`src/rtl/vector_op_master_if.sv`:
```
// Avalon-MM master bus bundle between vector_op_master and the vector
// accumulate register-file slave.
//   master_address/read/write/writedata : command, driven by the master
//   master_readdata                     : zero-latency read data from the slave
//   master_waitrequest                  : slave stall
interface vector_op_master_if #(
    parameter int ADDRESS_WIDTH = 3
);
    logic [ADDRESS_WIDTH-1:0] master_address;
    logic                     master_read;
    logic [31:0]              master_readdata;
    logic                     master_write;
    logic [31:0]              master_writedata;
    logic                     master_waitrequest;

    modport master (
        output master_address, master_read, master_write, master_writedata,
        input  master_readdata, master_waitrequest
    );

    modport slave (
        input  master_address, master_read, master_write, master_writedata,
        output master_readdata, master_waitrequest
    );
endinterface

```
`src/rtl/vector_op_master.sv`:
```
// Avalon-MM master that runs one job on the vector accumulate peripheral:
// operand writes, CTRL=ACTIVE, wait for done_irq (with watchdog), RESULT read,
// CTRL=IDLE. The result is presented with a one-cycle valid pulse.
//   clk, rst      : clock, asynchronous active-low reset
//   start         : job request, accepted only while IDLE
//   operands      : NUM_OPERANDS packed 32-bit words, latched on accept
//   busy          : high while a job is in flight
//   result        : last RESULT read, result_valid pulses when it updates
//   timeout_err   : sticky watchdog abort flag, cleared by the next accept
//   bus           : Avalon-MM master port
//   done_irq      : level done interrupt from the slave
module vector_op_master #(
    parameter int ADDRESS_WIDTH  = 3,
    parameter int NUM_OPERANDS   = 4,
    parameter int CTRL_ADDR      = 0,
    parameter int RESULT_ADDR    = 1,
    parameter int OPERAND_BASE   = 2,
    parameter int TIMEOUT_CYCLES = 1024
) (
    input  logic                       clk,
    input  logic                       rst,
    input  logic                       start,
    input  logic [32*NUM_OPERANDS-1:0] operands,
    output logic                       busy,
    output logic [31:0]                result,
    output logic                       result_valid,
    output logic                       timeout_err,
    vector_op_master_if.master         bus,
    input  logic                       done_irq
);
    localparam int IDX_W = $clog2(NUM_OPERANDS + 1);
    localparam int SEL_W = (NUM_OPERANDS > 1) ? $clog2(NUM_OPERANDS) : 1;
    localparam int WD_W  = (TIMEOUT_CYCLES > 1) ? $clog2(TIMEOUT_CYCLES) : 1;

    typedef enum logic [2:0] {
        IDLE, WR_OP, WR_START, WAIT_IRQ, SETTLE, RD_RESULT, WR_CLEAR
    } state_t;

    typedef struct packed {
        logic                     rd;
        logic                     wr;
        logic [ADDRESS_WIDTH-1:0] addr;
        logic [31:0]              data;
    } cmd_t;

    state_t                        state_q, state_d;
    logic [NUM_OPERANDS-1:0][31:0] ops_q, ops_d;
    logic [IDX_W-1:0]              idx_q, idx_d;
    logic [WD_W-1:0]               wdog_q, wdog_d;
    logic                          abort_q, abort_d;
    logic                          terr_q, terr_d;
    logic [31:0]                   res_q, res_d;
    logic                          rvld_q, rvld_d;
    cmd_t                          cmd_q, cmd_d;
    logic                          xfer_done;

    assign xfer_done = (cmd_q.rd | cmd_q.wr) & ~bus.master_waitrequest;

    always_ff @(posedge clk or negedge rst) begin
        if (!rst) begin
            state_q <= IDLE;
            ops_q   <= '0;
            idx_q   <= '0;
            wdog_q  <= '0;
            abort_q <= 1'b0;
            terr_q  <= 1'b0;
            res_q   <= '0;
            rvld_q  <= 1'b0;
            cmd_q   <= '0;
        end else begin
            state_q <= state_d;
            ops_q   <= ops_d;
            idx_q   <= idx_d;
            wdog_q  <= wdog_d;
            abort_q <= abort_d;
            terr_q  <= terr_d;
            res_q   <= res_d;
            rvld_q  <= rvld_d;
            cmd_q   <= cmd_d;
        end
    end

    always_comb begin
        state_d = state_q;
        ops_d   = ops_q;
        idx_d   = idx_q;
        wdog_d  = wdog_q;
        abort_d = abort_q;
        terr_d  = terr_q;
        res_d   = res_q;
        rvld_d  = 1'b0;
        cmd_d   = '0;

        case (state_q)
            IDLE: if (start) begin
                ops_d   = operands;
                terr_d  = 1'b0;
                abort_d = 1'b0;
                idx_d   = '0;
                state_d = WR_OP;
            end
            WR_OP: if (xfer_done) begin
                idx_d = idx_q + 1'b1;
                if (idx_q == IDX_W'(NUM_OPERANDS - 1)) state_d = WR_START;
            end
            WR_START: if (xfer_done) begin
                wdog_d  = '0;
                state_d = WAIT_IRQ;
            end
            WAIT_IRQ: begin
                // A stale irq on entry is taken as done; the clear-write keeps
                // that from happening in normal flow.
                if (done_irq) begin
                    state_d = SETTLE;
                end else if (wdog_q == WD_W'(TIMEOUT_CYCLES - 1)) begin
                    terr_d  = 1'b1;
                    abort_d = 1'b1;
                    state_d = WR_CLEAR;
                end else begin
                    wdog_d = wdog_q + 1'b1;
                end
            end
            // Slave updates RESULT one cycle after raising done_irq.
            SETTLE: state_d = RD_RESULT;
            RD_RESULT: if (xfer_done) begin
                res_d   = bus.master_readdata;
                state_d = WR_CLEAR;
            end
            WR_CLEAR: if (xfer_done) begin
                rvld_d  = ~abort_q;
                state_d = IDLE;
            end
            default: state_d = IDLE;
        endcase

        // Command is a function of the next state, so it is registered and
        // naturally holds while a stall keeps state/idx unchanged.
        case (state_d)
            WR_OP: begin
                cmd_d.wr   = 1'b1;
                cmd_d.addr = ADDRESS_WIDTH'(OPERAND_BASE) + ADDRESS_WIDTH'(idx_d);
                cmd_d.data = ops_d[idx_d[SEL_W-1:0]];
            end
            WR_START: begin
                cmd_d.wr   = 1'b1;
                cmd_d.addr = ADDRESS_WIDTH'(CTRL_ADDR);
                cmd_d.data = 32'h1;
            end
            RD_RESULT: begin
                cmd_d.rd   = 1'b1;
                cmd_d.addr = ADDRESS_WIDTH'(RESULT_ADDR);
            end
            WR_CLEAR: begin
                cmd_d.wr   = 1'b1;
                cmd_d.addr = ADDRESS_WIDTH'(CTRL_ADDR);
                cmd_d.data = 32'h0;
            end
            default: cmd_d = '0;
        endcase
    end

    assign busy                 = (state_q != IDLE);
    assign result               = res_q;
    assign result_valid         = rvld_q;
    assign timeout_err          = terr_q;
    assign bus.master_address   = cmd_q.addr;
    assign bus.master_read      = cmd_q.rd;
    assign bus.master_write     = cmd_q.wr;
    assign bus.master_writedata = cmd_q.data;
endmodule

```
`src/flat_wrapper.sv`:
```
// flat-port wrapper written by rule: the top's interface ports become plain ports
module vector_op_master_flat 
#(
    parameter int ADDRESS_WIDTH  = 3,
    parameter int NUM_OPERANDS   = 4,
    parameter int CTRL_ADDR      = 0,
    parameter int RESULT_ADDR    = 1,
    parameter int OPERAND_BASE   = 2,
    parameter int TIMEOUT_CYCLES = 1024
)
  (clk, rst, start, operands, busy, result, result_valid, timeout_err, done_irq, bus_master_address, bus_master_read, bus_master_write, bus_master_writedata, bus_master_readdata, bus_master_waitrequest);
  vector_op_master_if #(.ADDRESS_WIDTH(ADDRESS_WIDTH)) bus_i ();
  input  logic clk;
  input  logic rst;
  input  logic start;
  input  logic [32*NUM_OPERANDS-1:0] operands;
  output logic busy;
  output logic [31:0] result;
  output logic result_valid;
  output logic timeout_err;
  input  logic done_irq;
  output wire logic [$bits(bus_i.master_address)-1:0] bus_master_address;
  output wire logic [$bits(bus_i.master_read)-1:0] bus_master_read;
  output wire logic [$bits(bus_i.master_write)-1:0] bus_master_write;
  output wire logic [$bits(bus_i.master_writedata)-1:0] bus_master_writedata;
  input wire logic [$bits(bus_i.master_readdata)-1:0] bus_master_readdata;
  input wire logic [$bits(bus_i.master_waitrequest)-1:0] bus_master_waitrequest;
  assign bus_master_address = bus_i.master_address;
  assign bus_master_read = bus_i.master_read;
  assign bus_master_write = bus_i.master_write;
  assign bus_master_writedata = bus_i.master_writedata;
  assign bus_i.master_readdata = bus_master_readdata;
  assign bus_i.master_waitrequest = bus_master_waitrequest;
  vector_op_master #(.ADDRESS_WIDTH(ADDRESS_WIDTH), .NUM_OPERANDS(NUM_OPERANDS), .CTRL_ADDR(CTRL_ADDR), .RESULT_ADDR(RESULT_ADDR), .OPERAND_BASE(OPERAND_BASE), .TIMEOUT_CYCLES(TIMEOUT_CYCLES)) u_core (.clk(clk), .rst(rst), .start(start), .operands(operands), .busy(busy), .result(result), .result_valid(result_valid), .timeout_err(timeout_err), .bus(bus_i), .done_irq(done_irq));
endmodule
```
`config.mk`:
```
export PLATFORM = ihp-sg13g2
export DESIGN_NAME = vector_op_master_flat
export DESIGN_NICKNAME = d
export VERILOG_FILES = /design/src/rtl/vector_op_master_if.sv /design/src/rtl/vector_op_master.sv /design/src/flat_wrapper.sv
export SDC_FILE = /design/constraint.sdc
export NUM_CORES = 1
export LEC_CHECK = 0
export BUFFER_PORTS_ARGS = -buffer_cell sg13g2_buf_1
export CELL_PAD_IN_SITES_DETAIL_PLACEMENT = 1
export CELL_PAD_IN_SITES_GLOBAL_PLACEMENT = 1
export CORE_MARGIN = 24
export CORE_UTILIZATION = 49
export CTS_BUF_LIST = sg13g2_buf_16
export CTS_CLUSTER_DIAMETER = 80
export DETAILED_ROUTE_END_ITERATION = 8
export PLACE_DENSITY_LB_ADDON = 0.1
export SYNTH_ARGS = -nofsm -noshare
export SYNTH_HDL_FRONTEND = slang
export SYNTH_SLANG_ARGS = --single-unit
```
`constraint.sdc`:
```
create_clock -name clk -period 4.2 [get_ports clk]
set_input_delay 0.42 -clock clk [delete_from_list [all_inputs] [get_ports clk]]
set_output_delay 0.42 -clock clk [all_outputs]
set_load 0.03 [all_outputs]
```
==> results.cfg, run 1 <==
[global_route]
grt_pass1_vias = 6476
grt-ovfl-total = 0
grt_max_degree = 9
track_usage_pct = 8.41
antenna_found_initial = 0
grt_first_pass_wirelength_um = 51500

[routing]
ant_nets = 0
first_iter_violations = 255
drt-total-wl_um = 34500
route.detailed.drc = 0
drtPass1Iterations = 4
routedWlPerCell_um = 38.6
route.vias.total = 5644
vias_per_cell = 6.31

[cts]
cts_tree = built
hold_buffers = 0
numCtsBuffers = 32
clk_latency_ns = 0.25
cts_setup_buffers = 0
cts_max_level = 2
clock-root-buffer = buf_16
cts.clk_slew.worst_paths_ns = 0.02
cts_buffer_depth = 3
ctsResizeCount = 0
clock-sinks = 215

[floorplan]
rows = 47
die_h_um = 231
core_um2 = 32600
io-pin-count = 237
start_util_pct = 50.6
dieArea_um2 = 53500
tapCellCount = 0
die_w_um = 231

[logic_synthesis]
yosys_warnings = 1
syn_nets = 749
yosys-top-cells-count = 215 x dfrbpq_1, 161 x mux2_1, 38 x and2_1
ys_seq_area_share_pct = 63.9
syn_area_um2 = 16500
synth_top_area_share_pct = 63.9
synth.largest_area_cell = dfrbpq_1
ys_ff_latch = 215
yosysMostFrequentCell = dfrbpq_1
ys.flop_type = dfrbpq_1
synth_cells = 584
syn_avg_cell_area_um2 = 28.2
yosys.cell_types.count = 30
synth_area_leaders = dfrbpq_1 64%, mux2_1 18%, mux4_1 7.4%

[run_status]
status = finished clean

[power]
powerDensity_nw_per_um2 = 441
leakagePower_nw = 874
power_mw = 8.70
p_seq_share_pct = 50.2
comb_power_share_pct = 30.1
p_int_mw = 6.67
switchingPower_mw = 2.03
pwr-share-clk_pct = 19.7
ir_drop_mv = 3.95
swShare_pct = 23.3

[setup_path]
critical_path.endpoint_type = register
worstPathMaxFanout = 8
reg2reg_depth = 11
cp.arrival_ns = 2.76
critical_path_class = register to register
cp-start-kind = register
critPathRequiredTime_ns = 4.33

[sta]
slew_viol_final = 0
skew_ns = 0.00558
min_period_over_period_pct = 62.7
max_freq_mhz = 380
slew_headroom_pct = 64.7
fanout_violations = 0
fin_crit_ns = 2.63
setup_tns_ns = 0
setup-violations-final = 0
rsz0062_at_grt = no
worst_pin_slew_ns = 0.886
hold_violations = 0

[layout]
final_area_um2 = 19700
nFillCells = 1816
final_net_count = 1060
antennaDiodeCount = 0
final_util_pct = 60.6
area_growth_pct = 19.8
fin_cells = 895
drive_above_1_share_pct = 4.02

[job]
drv_cap = 0

[place]
post-dp-hpwl_um = 27900
dp_cells = 861
io_buffers = 236
placed_area_um2 = 18200
routabilityCongestion = 0.592

[worst_hold_path]
hp-class = register to register
min_delay_path_depth = 2
## registers in the layout, summed over array words and instances, names as in the netlist
name / flops
u_core.abort_q: 1
u_core.wdog_q: 10
u_core.result: 32
u_core.result_valid: 1
u_core.bus.master_write: 1
u_core.bus.master_writedata: 32
u_core.bus.master_address: 3
u_core.state_q: 3
u_core.ops_q: 128
u_core.idx_q: 3
u_core.bus.master_read: 1
## worst paths after layout
kind	to	slack, ns	startpoint
worst max-delay path	u_core.bus.master_writedata[20]	1.57	u_core.state_q[0]
worst min-delay path	u_core.wdog_q[9]	0.29	u_core.wdog_q[9]
worst max register to register	u_core.bus.master_writedata[20]	1.57	u_core.state_q[0]
worst min register to register	u_core.wdog_q[9]	0.29	u_core.wdog_q[9]
max in group asynchronous	u_core.result[3]	2.66	rst
min in group asynchronous	u_core.ops_q[93]	0.65	rst
## cells by family after synthesis
group	synth area share [%]
compound gates	1.94
simple gates	5.30
flops	63.9
buf+inv	3.45
mux	25.1
xor+xnor	0.264
## critical path, cell delays in order (launching register included)
cell,delay [ns]
dfrbpq_1,0.27
nor2_2,0.11
nand2_1,0.15
buf_1,0.21
buf_1,0.25
buf_1,0.29
buf_1,0.24
buf_1,0.23
buf_1,0.26
mux2_1,0.23
mux4_1,0.19
and2_1,0.08
## cell usage in the layout, fill, tap and decap left out, drive strengths merged
| cell | count |
|---|---|
| a21o | 4 |
| a21oi | 6 |
| a221oi | 4 |
| a22oi | 1 |
| and2 | 38 |
| and3 | 3 |
| and4 | 3 |
| buf | 347 |
| dfrbpq | 215 |
| inv | 11 |
| mux2 | 161 |
| mux4 | 32 |
| nand2 | 6 |
| nand2b | 5 |
| nand3 | 6 |
| nand3b | 2 |
| nor2 | 18 |
| nor2b | 2 |
| nor3 | 5 |
| nor4 | 3 |
| o21ai | 16 |
| or2 | 4 |
| xnor2 | 2 |
| xor2 | 1 |
## per-stage QoR
step           setup slack (ns)  hold WS, ns
5_1_grt                    1.33        0.302
6_report                   1.57        0.285
2_1_floorplan              2.68        0.260
4_1_cts                    1.52        0.286
3_3_place_gp               1.54        0.274
3_5_place_dp               1.35        0.280
## cell type report
class	instances	area [um^2]	area share (%)
multi-input combinational	322	5380	27.2
clock buffer	33	1500	7.58
sequential	215	10500	53.3
clock inverter	1	5.44	0.0276
timing repair buffer	314	2280	11.5
inverter	10	54.4	0.276
## layer usage
metal | part of all wire (%) | wire length, um | track usage, % | up-vias
Metal5 | 0 | 0 | 0 | -
Metal4 | 0.91 | 313 | 0 | 0
Metal3 | 46 | 15900 | 13.8 | 34
Metal2 | 53 | 18300 | 20.5 | 2676
Metal1 | - | - | - | 2934
## power by group through the flow
| stage | registers [mW] | clock network, mW | logic [mW] |
|---|---|---|---|
| CTS | 4.38 | 1.73 | 2.66 |
| detailed placement | 4.38 | 0 | 2.65 |
| finish | 4.37 | 1.72 | 2.62 |
| floorplan | 4.57 | 0 | 1.88 |
| global route | 4.43 | 1.80 | 2.83 |
| global placement | 4.37 | 0 | 2.55 |
(Power assumes the default switching activity.)
==> inputs of run 2 (changes only) <==
Settings changed: CORE_UTILIZATION 49 to 41.
Clock period 4.2 ns to 2.4 ns, I/O delays scaled along.
==> run 2 against run 1 <==
Critical path depth is 2 lower; final area increased by 0.51%; core utilization fell by 10 points; die area is 15% higher; non-clock buffer count increased by 5; combinational power up 77%; worst hold slack got worse by 0.10 ns; global-route usage decreased by 0.98 points; clock power is 76% higher; sequential power grew 75%.
==> results.cfg, run 2 (synthesized netlist as in run 1, its figures left out) <==
[run_status]
status = finished clean

[cts]
ctsResizeCount = 0
cts.clk_slew.worst_paths_ns = 0.02
clock-sinks = 215
clk_latency_ns = 0.25
cts_setup_buffers = 0
hold_buffers = 0
cts_max_level = 2
clock-root-buffer = buf_16
cts_buffer_depth = 3
numCtsBuffers = 32
cts_tree = built

[setup_path]
r2r_end = u_core.bus.master_writedata[19]
critical_path_class = register to register
worstPathMaxFanout = 8
rrSetupSlack_ns = 0.47
cp.arrival_ns = 2.06
reg2reg_depth = 9
r2r_start = u_core.state_q[0]
critical_path.endpoint_type = register
critPathRequiredTime_ns = 2.53
cp-start-kind = register

[worst_hold_path]
min_delay_path_depth = 2
hp-class = primary input to register
holdCritStartpoint = bus_master_readdata[10]
holdPathEnd = u_core.result[10]

[sta]
fin_crit_ns = 1.93
slew_headroom_pct = 74.8
skew_ns = 0.00759
fanout_violations = 0
setup_ws_ns = 0.467
hold_violations = 0
worst_pin_slew_ns = 0.632
setup-violations-final = 0
max_freq_mhz = 517
slew_viol_final = 0
min_period_over_period_pct = 80.6
rsz0062_at_grt = no
setup_tns_ns = 0

[layout]
most-common-layout-cells = 309 x buf_1, 215 x dfrbpq_1, 161 x mux2_1, 38 x and2_1, 33 x buf_16
top_register = u_core.ops_q
final_net_count = 1065
mostFrequentLayoutCell = buf_1
final_area_um2 = 19800
fin_cells = 900
largest_reg_flops = 128
antennaDiodeCount = 0
drive_above_1_share_pct = 5.11
area_growth_pct = 20.4
final_util_pct = 50.4

[global_route]
grt_first_pass_wirelength_um = 52500
grt-ovfl-total = 0
grt_max_degree = 9
grt_pass1_vias = 6729
track_usage_pct = 7.43
antenna_found_initial = 0

[place]
io_buffers = 236
routabilityCongestion = 0.598
dp_cells = 866
pre_cts_ws_ns = 0.386
post-dp-hpwl_um = 28400
placed_area_um2 = 18300

[power]
ir_drop_mv = 8.97
leakagePower_nw = 1300
powerDensity_nw_per_um2 = 771

[floorplan]
rows = 52
dieArea_um2 = 61700
core_um2 = 39300
die_w_um = 248
start_util_pct = 41.9
io-pin-count = 237
die_h_um = 248
tapCellCount = 0

[routing]
wl_metal3_um = 16500
drt-total-wl_um = 35200
drtPass1Iterations = 4
metal2Wirelength_um = 18500
wl_metal4_um = 256
ant_nets = 0
routedWlPerCell_um = 39.1
route.detailed.drc = 0
vias_per_cell = 6.34
first_iter_violations = 219
route.vias.total = 5704

[job]
drv_cap = 0
run 2: cell types whose count changed in the layout (fill, tap and decap cells not counted), sizes merged:
cell,previous run,this run
buf,347,352
run 2: worst max path at each step:
stage / startpoint / to / slack (ns) / cells after the start
final: u_core.state_q[0] / u_core.bus.master_writedata[19] / 0.47 / 9
after global routing: u_core.state_q[0] / u_core.bus.master_writedata[18] / 0.27 / 9
after CTS: u_core.state_q[0] / u_core.bus.master_writedata[18] / 0.44 / 9
after detailed placement: start / u_core.bus.master_writedata[18] / 0.39 / 9
after global placement: start / u_core.bus.master_writedata[2] / 0.49 / 8
after floorplan: u_core.state_q[2] / u_core.bus.master_writedata[10] / 1.01 / 9
run 2: worst max-delay path: stages (launching register included):
cell      delay [ns]
dfrbpq_1        0.27
nor2_2          0.11
nand2_1         0.13
buf_1           0.19
buf_4           0.17
buf_1           0.19
buf_1           0.25
mux2_1          0.23
mux4_1          0.19
and2_1          0.08
run 2: per-stage QoR:
stage	hold WS [ns]	power [mW]
CTS	0.149	15.5
detailed placement	0.291	12.4
global placement	0.274	12.3
floorplan	0.260	11.3
finish	0.183	15.3
global route	0.149	16.0
run 2: power by group:
group / switching, mW / internal, mW
clock: 1.02 / 2.00
sequential: 0.396 / 7.25
combinational: 2.17 / 2.47
total: 3.58 / 11.7
run 2: per-layer routing:
layer   track usage, %  part of all wire [%]
Metal2            18.0                    53
Metal3            12.2                    47
Metal4               0                  0.73
Metal5               0                0.0028
run 2: cell type report:
cell class / count / area, um^2
clock inverter: 1 / 5.44
timing repair buffer: 319 / 2380
fill: 2330 / 19500
inverter: 10 / 54.4
clock buffer: 33 / 1500
sequential: 215 / 10500
multi-input combinational: 322 / 5380
